===== config.mk =====
export PLATFORM = ihp-sg13g2
export DESIGN_NAME = rr_arbiter8
export DESIGN_NICKNAME = d
export VERILOG_FILES = /design/src/rtl/arb_pkg.sv /design/src/rtl/rr_pick.sv /design/src/rtl/rr_arbiter8.sv
export SDC_FILE = /design/constraint.sdc
export NUM_CORES = 1
export LEC_CHECK = 0
export BUFFER_PORTS_ARGS = -buffer_cell sg13g2_buf_2
export CORE_AREA = 20 20 83 86
export CTS_CLUSTER_SIZE = 6
export DETAILED_ROUTE_END_ITERATION = 8
export DIE_AREA = 0 0 103 106
export PLACE_DENSITY = 0.73
export SETUP_SLACK_MARGIN = 0.05
export SLEW_MARGIN = 5
export SYNTH_ARGS = -nofsm -noshare
export SYNTH_HDL_FRONTEND = slang
export SYNTH_SLANG_ARGS = --single-unit

===== constraint.sdc =====
create_clock -name clk -period 1 [get_ports clk]
set_input_delay 0.2 -clock clk [delete_from_list [all_inputs] [get_ports clk]]
set_output_delay 0.2 -clock clk [all_outputs]
set_load 0.05 [all_outputs]

===== src/rtl/arb_pkg.sv =====
// Shared definitions for the rr_arbiter8 round-robin arbiter.
package arb_pkg;

    // Widest requester vector the downstream 8:3 grant encoder accepts.
    localparam int unsigned ARB_N_MAX = 8;

    typedef enum logic {
        ARB_IDLE,
        ARB_GRANT
    } arb_state_t;

    // Priority pointer after a win: the slot just past the winner, wrapping modulo n.
    function automatic int unsigned rr_next_ptr(input int unsigned winner, input int unsigned n);
        return (winner + 1) % n;
    endfunction

endpackage


===== src/rtl/rr_pick.sv =====
// Combinational rotating-priority picker. Returns a one-hot vector selecting the first
// set request at or after ptr (wrapping), or all-zero when nothing is requested.
module rr_pick #(
    parameter int unsigned N = 8
) (
    input  logic [N-1:0]         req,
    input  logic [$clog2(N)-1:0] ptr,
    output logic [N-1:0]         pick
);

    logic [N-1:0]   w_mask;
    logic [2*N-1:0] w_dbl;
    logic [2*N-1:0] w_iso;

    // Lower half holds only requesters at or above ptr; upper half holds all of them, so
    // the lowest set bit of the double vector is the rotating-priority winner.
    always_comb begin
        w_mask = {N{1'b1}} << ptr;
        w_dbl  = {req, req & w_mask};
        w_iso  = w_dbl & (~w_dbl + (2*N)'(1));
        pick   = w_iso[N-1:0] | w_iso[2*N-1:N];
    end

endmodule


===== src/rtl/rr_arbiter8.sv =====
// Round-robin arbiter with registered one-hot grant, held until the owner drops its request.
// Optional forced release after MAX_HOLD cycles is enabled by defining ARB_TIMEOUT_EN.
module rr_arbiter8
    import arb_pkg::*;
#(
    parameter int unsigned N        = 8,
    parameter int unsigned MAX_HOLD = 16
) (
    input  logic         clk,
    input  logic         rst,
    input  logic [N-1:0] req,
    output logic [N-1:0] gnt,
    output logic         busy,
    output logic         timeout
);

    localparam int unsigned PtrW = $clog2(N);

    if (N < 2 || N > ARB_N_MAX || MAX_HOLD < 1) begin : g_bad_param
        $error("rr_arbiter8: N must be 2..8 and MAX_HOLD must be >= 1");
    end

    arb_state_t      r_state;
    arb_state_t      w_state_nxt;
    logic [N-1:0]    r_gnt;
    logic [N-1:0]    w_gnt_nxt;
    logic            r_busy;
    logic            w_busy_nxt;
    logic            r_timeout;
    logic            w_timeout_nxt;
    logic [PtrW-1:0] r_ptr;
    logic [PtrW-1:0] w_ptr_nxt;
    logic [N-1:0]    w_pick;
    logic            w_owner_req;
    int unsigned     w_win;

`ifdef ARB_TIMEOUT_EN
    localparam int unsigned CntW = $clog2(MAX_HOLD + 1);

    logic [CntW-1:0] r_cnt;
    logic [CntW-1:0] w_cnt_nxt;
`endif

    rr_pick #(
        .N (N)
    ) u_pick (
        .req  (req),
        .ptr  (r_ptr),
        .pick (w_pick)
    );

    // Index of the picked requester and whether the current owner still wants the grant.
    always_comb begin
        w_win = 0;
        for (int i = 0; i < int'(N); i++) begin
            if (w_pick[i]) begin
                w_win = i;
            end
        end
        w_owner_req = |(req & r_gnt);
    end

    // Next-state logic: arbitrate in IDLE, hold in GRANT until release (or forced timeout).
    always_comb begin
        w_state_nxt   = r_state;
        w_gnt_nxt     = r_gnt;
        w_busy_nxt    = r_busy;
        w_ptr_nxt     = r_ptr;
        w_timeout_nxt = 1'b0;
`ifdef ARB_TIMEOUT_EN
        w_cnt_nxt     = r_cnt;
`endif
        case (r_state)
            ARB_IDLE: begin
                w_gnt_nxt  = '0;
                w_busy_nxt = 1'b0;
                if (|req) begin
                    w_gnt_nxt   = w_pick;
                    w_busy_nxt  = 1'b1;
                    w_ptr_nxt   = PtrW'(rr_next_ptr(w_win, N));
                    w_state_nxt = ARB_GRANT;
`ifdef ARB_TIMEOUT_EN
                    w_cnt_nxt   = '0;
`endif
                end
            end
            ARB_GRANT: begin
                // A coinciding release wins over the timeout, so timeout stays low then.
                if (!w_owner_req) begin
                    w_gnt_nxt   = '0;
                    w_busy_nxt  = 1'b0;
                    w_state_nxt = ARB_IDLE;
                end
`ifdef ARB_TIMEOUT_EN
                else if (r_cnt == CntW'(MAX_HOLD - 1)) begin
                    w_gnt_nxt     = '0;
                    w_busy_nxt    = 1'b0;
                    w_timeout_nxt = 1'b1;
                    w_state_nxt   = ARB_IDLE;
                end else begin
                    w_cnt_nxt = r_cnt + CntW'(1);
                end
`endif
            end
            default: begin
                w_gnt_nxt   = '0;
                w_busy_nxt  = 1'b0;
                w_state_nxt = ARB_IDLE;
            end
        endcase
    end

    // State and output registers with synchronous reset.
    always_ff @(posedge clk) begin
        if (rst) begin
            r_state   <= ARB_IDLE;
            r_gnt     <= '0;
            r_busy    <= 1'b0;
            r_timeout <= 1'b0;
            r_ptr     <= '0;
        end else begin
            r_state   <= w_state_nxt;
            r_gnt     <= w_gnt_nxt;
            r_busy    <= w_busy_nxt;
            r_timeout <= w_timeout_nxt;
            r_ptr     <= w_ptr_nxt;
        end
    end

`ifdef ARB_TIMEOUT_EN
    // Hold counter: cycles spent in the current grant.
    always_ff @(posedge clk) begin
        if (rst) begin
            r_cnt <= '0;
        end else begin
            r_cnt <= w_cnt_nxt;
        end
    end
`endif

    assign gnt     = r_gnt;
    assign busy    = r_busy;
    assign timeout = r_timeout;

endmodule

==> results.md, run 1 <==
- Violated checks: setup timing
- Die area: roughly 0.011 mm2
- Yosys warns: 1
- DRC Markers: 0
- Vias: 1217
- Share of cells above drive strength 1: 29.90%
- CTS sink count: 13
- Crit path buffers/inverters: 2
- Multi-input gate area: about 980 um2
- Post-layout util: between 60% and 70%
- Total gr overflow: 0
- Commonest non-fill, non-tap cells in the layout: buf_1 (42), buf_2 (30), o21ai_1 (13), tiehi (13), dfrbpq_2 (11)
- Row count: 16
- Compound-Gate Fraction of Synth Area: between 20 and 25%
- Hold Fails Final Rpt: 0
- Power per standard cell area: between 500 and 600 mW/mm2
- Yosys reg bits: 13
- # setup viols final: 11
- Reg-to-Reg End: gnt[1]$_SDFFE_PP0P_
- Count of different cell masters after synthesis: 28
- Avg Cell Area, Syn: between 10 and 15 um2
- Register area share after synthesis: approximately two fifths
- Power, Total: 1.344 mW
- Switch Pwr: ~0.36 mW
- Largest net degree at the start of global routing: 9
- Slew HR: between 90% and 100%
- Max-cap viol count: 0
- Clock insertion delay at the later pin of the skew report: 0.17 ns
- Status: finished with violations
- Initial Util: about 44%
- Hold-fix buffer count after cts: 0
- CP cell instances: and2_1 > a221oi_1 > buf_2 > or2_1 > o21ai_1 > buf_1 > a22oi_1 > nor2_1
- Max clock buf depth: 2
- Worst-case reg-to-reg path depth: 8
- Antenna-violating nets left: 0
- Xor and xnor area share after synthesis: 0%
- Clock transition at path regs: ~0.070 ns
- Critical Path RT: ~1.1 ns
- Largest family of logic cells by synthesized area: simple AND/OR/NAND/NOR gates
- Initial antenna violation count: 0
- Core Footprint: approximately 0.0038 mm2
- Leakage: between 90 and 100 nW
- Horiz. Die Dim: 103 um
- H-Tree Depth: 1
- Most common cell after layout, fill and taps aside: buf_1
- Routed length per instance: 22.64 um
- Hold path start: rst
- Multiplexer share of the synthesized area: 0%
- Family with the most delay on the worst path: compound AO/OA/AOI/OAI gates
- # fillers: around 230
- Final HPWL DP: ~3300 um
- Final wirelength: between 4000 and 5000 um
- Final nets: about 220
- RSZ-0062 raised after global routing: yes
- Vias in the first global route: around 1100
- Largest stage delay on the critical path: 0.22 ns
- Total GRT Usage: between 5 and 6%
- Worst Hold End: r_ptr[1]$_SDFFE_PP0P_
- Iter 0 DRT Violations: approximately 110
- Reg2Reg Launch Point: r_ptr[1]$_SDFFE_PP0P_
- Worst-Margin Slew: a little under 0.2 ns
- Crit path depth: 8
- Peak VDD IR: 6302 uV
- First-pass GRT wire length: around 6700 um
- Mapped cell area: between 0.0015 and 0.002 mm2
- Internal: about 0.99 mW
- Crit path time final: ~1.2 ns
- Clock power share: 12.5%
- Worst Clk Skew: between 0.002 and 0.0025 ns
- Cell count after placement: ~190
- Crit path launch type: flop
- HP Class: in -> reg
- Placed cell area: between 0.002 and 0.0025 mm2
- Port bufs: 18
- Top Ports: 20
- Setup TNS: -1.384 ns
- Die Y: ~110 um
- Slew Viols, Final: 0
- Root Buffer: buf_2
- Vias per inst: 5.966
- Max Clk Rate: 0.8489 GHz
- CTS buffer count: 3
- R2R setup slack: -0.18 ns
- Post-Layout Inst Area: ~0.0024 mm2
- CP max FO: 4
- N_diodes: 0
- GP Congestion: 0.5025
- FF+latch area: 656.8 um2
- Worst path slowest cell: dfrbpq_2
- Hold path cells: 2
- Comb pwr share: between 30% and 40%
- Reg power frac: 57.5%
- Layout area overhead: 45.78%
- Crit end category: flop
- Well Taps: 0
- Part of the cycle the worst path needs: 117.8%
- Max-fanout violation count: 0
- CTS tree: built
- Simple logic cell fraction of the synthesized area: a little under a third
- Final worst setup slack: -0.1780 ns
- Worst EP arrival: roughly 1.2 ns
- Non-filler cells, final: 204
- Sw Share: 26.53%
- Drt pass-1 iters: 4
- Synthesized instance count: about 120
- Critical path class: reg -> reg
==> sequential cells by signal (all words and copies together), names as in the netlist <==
signal / count
gnt: 8
r_ptr: 3
busy: 1
r_state: 1
==> routing by layer <==
metal | track usage (%) | wire length, um | up-vias
Metal5 | 0 | 0 | -
Metal4 | 0.09195 | 449 | 0
Metal3 | 7.373 | 1751 | 84
Metal2 | 15.72 | 2417 | 539
Metal1 | - | - | 594
==> power groups by stage <==
| stage | combinational, mW | sequential, mW | clock (mW) |
|---|---|---|---|
| floorplan | 0.168 | 0.813 | 0 |
| global placement | 0.318 | 0.780 | 0 |
| detailed placement | 0.328 | 0.782 | 0 |
| CTS | 0.360 | 0.770 | 0.175 |
| global route | 0.437 | 0.772 | 0.194 |
| finish | 0.403 | 0.772 | 0.168 |
==> how the worst max path moves through the flow <==
stage,from,endpoint
finish,r_ptr[1]$_SDFFE_PP0P_,gnt[1]$_SDFFE_PP0P_
global route,r_ptr[1]$_SDFFE_PP0P_,r_ptr[2]$_SDFFE_PP0P_
CTS,r_ptr[1]$_SDFFE_PP0P_,r_ptr[2]$_SDFFE_PP0P_
detailed placement,req[6],r_ptr[0]$_SDFFE_PP0P_
global placement,req[6],r_ptr[0]$_SDFFE_PP0P_
floorplan,req[0],r_ptr[1]$_SDFFE_PP0P_
==> synthesized netlist by cell type <==
master    instances  share of area (%)
dfrbpq_1         13                 38
o21ai_1          13                7.1
a21oi_1          11                6.0
a22oi_1          10                6.6
nor2_1           10                4.4
inv_1             8                2.6
nand2_1           8                3.5
nor2b_1           8                4.4
and2_1            5                2.7
nor3_1            5                2.7
buf_1             4                1.8
or2_1             4                2.2
a221oi_1          3                2.6
a21o_1            2                1.5
nand3b_1          2                1.5
nand4_1           2                1.3
or3_1             2                1.5
a21o_2            1               0.88
and4_2            1               0.99
buf_8             1                1.4
nand2b_1          1               0.55
nand2b_2          1               0.88
nand3_1           1               0.55
nor4_1            1               0.66
nor4_2            1                1.3
or4_1             1               0.88
tiehi             1               0.44
tielo             1               0.44
==> final cells by class <==
| class | instances | area share (%) |
|---|---|---|
| Multi-Input combinational cell | 93 | 40.50 |
| Sequential cell | 13 | 27.20 |
| Timing Repair Buffer | 72 | 24.94 |
| Tie cell | 14 | 4.207 |
| Inverter | 8 | 1.803 |
| Clock buffer | 3 | 1.127 |
| Clock inverter | 1 | 0.2254 |
==> through the flow <==
stage	setup slack (ns)	hold WS (ns)
after floorplan	-0.05201	0.2558
after global placement	-0.2046	0.2906
after detailed placement	-0.2093	0.2976
after CTS	-0.1543	0.1745
after global routing	-0.2498	0.1679
final	-0.1780	0.1852
==> cell families after synthesis <==
kind of cell / after synthesis
simple gates: 53
compound gates: 40
flops: 13
buf+inv: 13
other cells: 2
==> repair_timing <==
action	CTS	global route
pin swaps	15	21
setup endpoints to repair	11	13
setup buffers	7	9
hold endpoints to repair	0	0
gates resized for setup	10	14
Note: power is estimated with default switching activity, not from simulation.
==> inputs of run 2 (changes only) <==
--- a/config.mk
+++ b/config.mk
@@ -10,7 +10,7 @@
 export CTS_CLUSTER_SIZE = 6
 export DETAILED_ROUTE_END_ITERATION = 8
 export DIE_AREA = 0 0 103 106
-export PLACE_DENSITY = 0.73
+export PLACE_DENSITY = 0.7
 export SETUP_SLACK_MARGIN = 0.05
 export SLEW_MARGIN = 5
 export SYNTH_ARGS = -nofsm -noshare
==> constraint.sdc (replaced) <==
create_clock -name clk -period 1.5 [get_ports clk]
set_input_delay 0.3 -clock clk [delete_from_list [all_inputs] [get_ports clk]]
set_output_delay 0.3 -clock clk [all_outputs]
set_load 0.05 [all_outputs]
==> run 2 against run 1 <==
The flow now finishes without violations; sequential power fell by 33%; first-iteration DRC count rose by 34%; sequential cell count did not move; setup slack improved by 0.42 ns; global-route usage fell by 0.92 points; clock power fell by 33%; critical endpoint is now r_ptr[2]$_SDFFE_PP0P_.
==> results.md, run 2 (synthesized netlist as in run 1, its figures left out) <==
- Horiz. Die Dim: 103 um (unchanged)
- CP max FO: 8 (+4)
- Final wirelength: 3325 um (-28%)
- Slew Viols, Final: 0 (unchanged)
- Final HPWL DP: 2684 um (-19%)
- N_diodes: 0 (unchanged)
- Hold Fails Final Rpt: 0 (unchanged)
- Power per standard cell area: 419.7 mW/mm2 (-25%)
- Setup crit start: r_ptr[2]$_SDFFE_PP0P_
- Share of cells above drive strength 1: 16.34% (-14 points)
- Reg2Reg Launch Point: r_ptr[2]$_SDFFE_PP0P_
- GP Congestion: 0.5007 (-0.36%)
- Total GRT Usage: 4.556% (-0.92 points)
- Clock transition at path regs: 0.08 ns (about the same)
- DR WL Metal3: 1527 um (-13%)
- Power, Total: 0.8011 mW (-40%)
- Iter 0 DRT Violations: 146 (+34%)
- Top Ports: 20 (unchanged)
- Final worst setup slack: 0.2431 ns (+0.4210 ns)
- Critical path class: reg -> reg
- Routed length per instance: 21.73 um (-4.0%)
- Layout area overhead: 15.22%
- Post-layout util: 50.58% (-13 points)
- Vias per inst: 6.157 (+3.2%)
- Max-cap viol count: 0 (unchanged)
- Setup TNS: 0 ns (+1.384 ns)
- # setup viols final: 0 (-11)
- RSZ-0062 raised after global routing: no
- Metal2 WL: 1726 um (-29%)
- Max-fanout violation count: 0 (unchanged)
- Leakage: 123.0 nW (+31%)
- Metal4 wire len: 71 um (-84%)
- Clock insertion delay at the later pin of the skew report: 0.17 ns (about the same)
- CTS buffer count: 3 (unchanged)
- Crit path time final: 1.257 ns (+0.07895 ns)
- Core Footprint: 0.003774 mm2 (unchanged)
- Antenna-violating nets left: 0 (unchanged)
- CTS tree: built
- # fillers: 230 (+1.3%)
- Hold slack: 0.2907 ns (+0.1055 ns)
- Vias: 942 (-23%)
- Most common cell after layout, fill and taps aside: buf_2
- DRC Markers: 0 (unchanged)
- Worst EP arrival: 1.30 ns (+0.07 ns)
- Total gr overflow: 0 (unchanged)
- Crit path launch type: flop
- Worst slack at placement: 0.1284 ns (+0.3377 ns)
- H-Tree Depth: 1 (unchanged)
- Peak VDD IR: 5168 uV (-18%)
- CTS sink count: 13 (unchanged)
- Slew HR: 90.33% (-1.8 points)
- Commonest non-fill, non-tap cells in the layout: buf_2 (21), o21ai_1 (13), dfrbpq_1 (13), tiehi (13), a21oi_1 (11)
- Max clock buf depth: 2 (unchanged)
- Post-CTS setup buffers: 0 (-7)
- Crit end category: flop
- Max Clk Rate: 0.7956 GHz (-6.3%)
- Worst Clk Skew: 0.002628 ns (+0.0004667 ns)
- Initial Util: 43.89% (unchanged)
- CTS resizes: 0 (-10)
- Largest register FFs: 8 (unchanged)
- Root Buffer: buf_2
- Status: finished clean
- Final nets: 164 (-24%)
- Hold path start: rst
- Critical Path RT: 1.54 ns (+0.48 ns)
- Drt pass-1 iters: 3 (-1)
- First-pass GRT wire length: 5738 um (-14%)
- Row count: 16 (unchanged)
- Well Taps: 0 (unchanged)
- Die Y: 106 um (unchanged)
- Port bufs: 18 (unchanged)
- Worst-Margin Slew: 0.2426 ns (+0.04420 ns)
- HP Class: in -> reg
- FF+latch area: 636.9 um2 (-3.0%)
- Initial antenna violation count: 0 (unchanged)
- Part of the cycle the worst path needs: 83.79% (-34 points)
- Multi-input gate area: 909.0 um2 (-7.1%)
- Hold-fix buffer count after cts: 0 (unchanged)
- Largest net degree at the start of global routing: 9 (unchanged)
- Vias in the first global route: 997 (-12%)
- Die area: 0.01092 mm2 (unchanged)
==> run 2: path summary, 6_finish.rpt <==
kind / end / slack (ns) / cells after the start
max: r_ptr[2]$_SDFFE_PP0P_ / 0.24 / 6
min: busy$_SDFFE_PP0P_ / 0.29 / 2
max reg2reg: r_ptr[2]$_SDFFE_PP0P_ / 0.24 / 6
min reg2reg: busy$_SDFFE_PP0P_ / 0.31 / 2
==> run 2: power by group <==
part	switching [mW]	internal (mW)
Combinational	0.112	0.0619
Clock	0.0694	0.0423
Sequential	0.0196	0.496
==> run 2: cell type report <==
cell class	count	share of cell area, %
Clock inverter	1	0.2852
Tie cell	14	5.323
Clock buffer	3	1.426
Multi-Input combinational cell	93	47.62
Sequential cell	13	33.36
Timing Repair Buffer	21	9.696
Inverter	8	2.281
==> run 2: critical path, stage by stage (launching register included) <==
cell and delay [ns]:
dfrbpq_1 0.25, buf_1 0.18, inv_1 0.13, nor4_1 0.19, o21ai_1 0.15, and2_1 0.11
a221oi_1 0.13
==> run 2: stage by stage <==
step                cells  area [um2]
finish                153        1909
global route          153        1909
CTS                   153        1909
detailed placement    149        1876
global placement      149        1876
floorplan             133        1744
==> run 2: per-layer routing <==
| layer | global-route usage (%) | share of wire (%) | vias up |
|---|---|---|---|
| Metal1 | - | - | 491 |
| Metal4 | 0 | 2.1 | 0 |
| Metal2 | 11.49 | 52 | 424 |
| Metal5 | 0 | 0 | - |
| Metal3 | 7.340 | 46 | 27 |
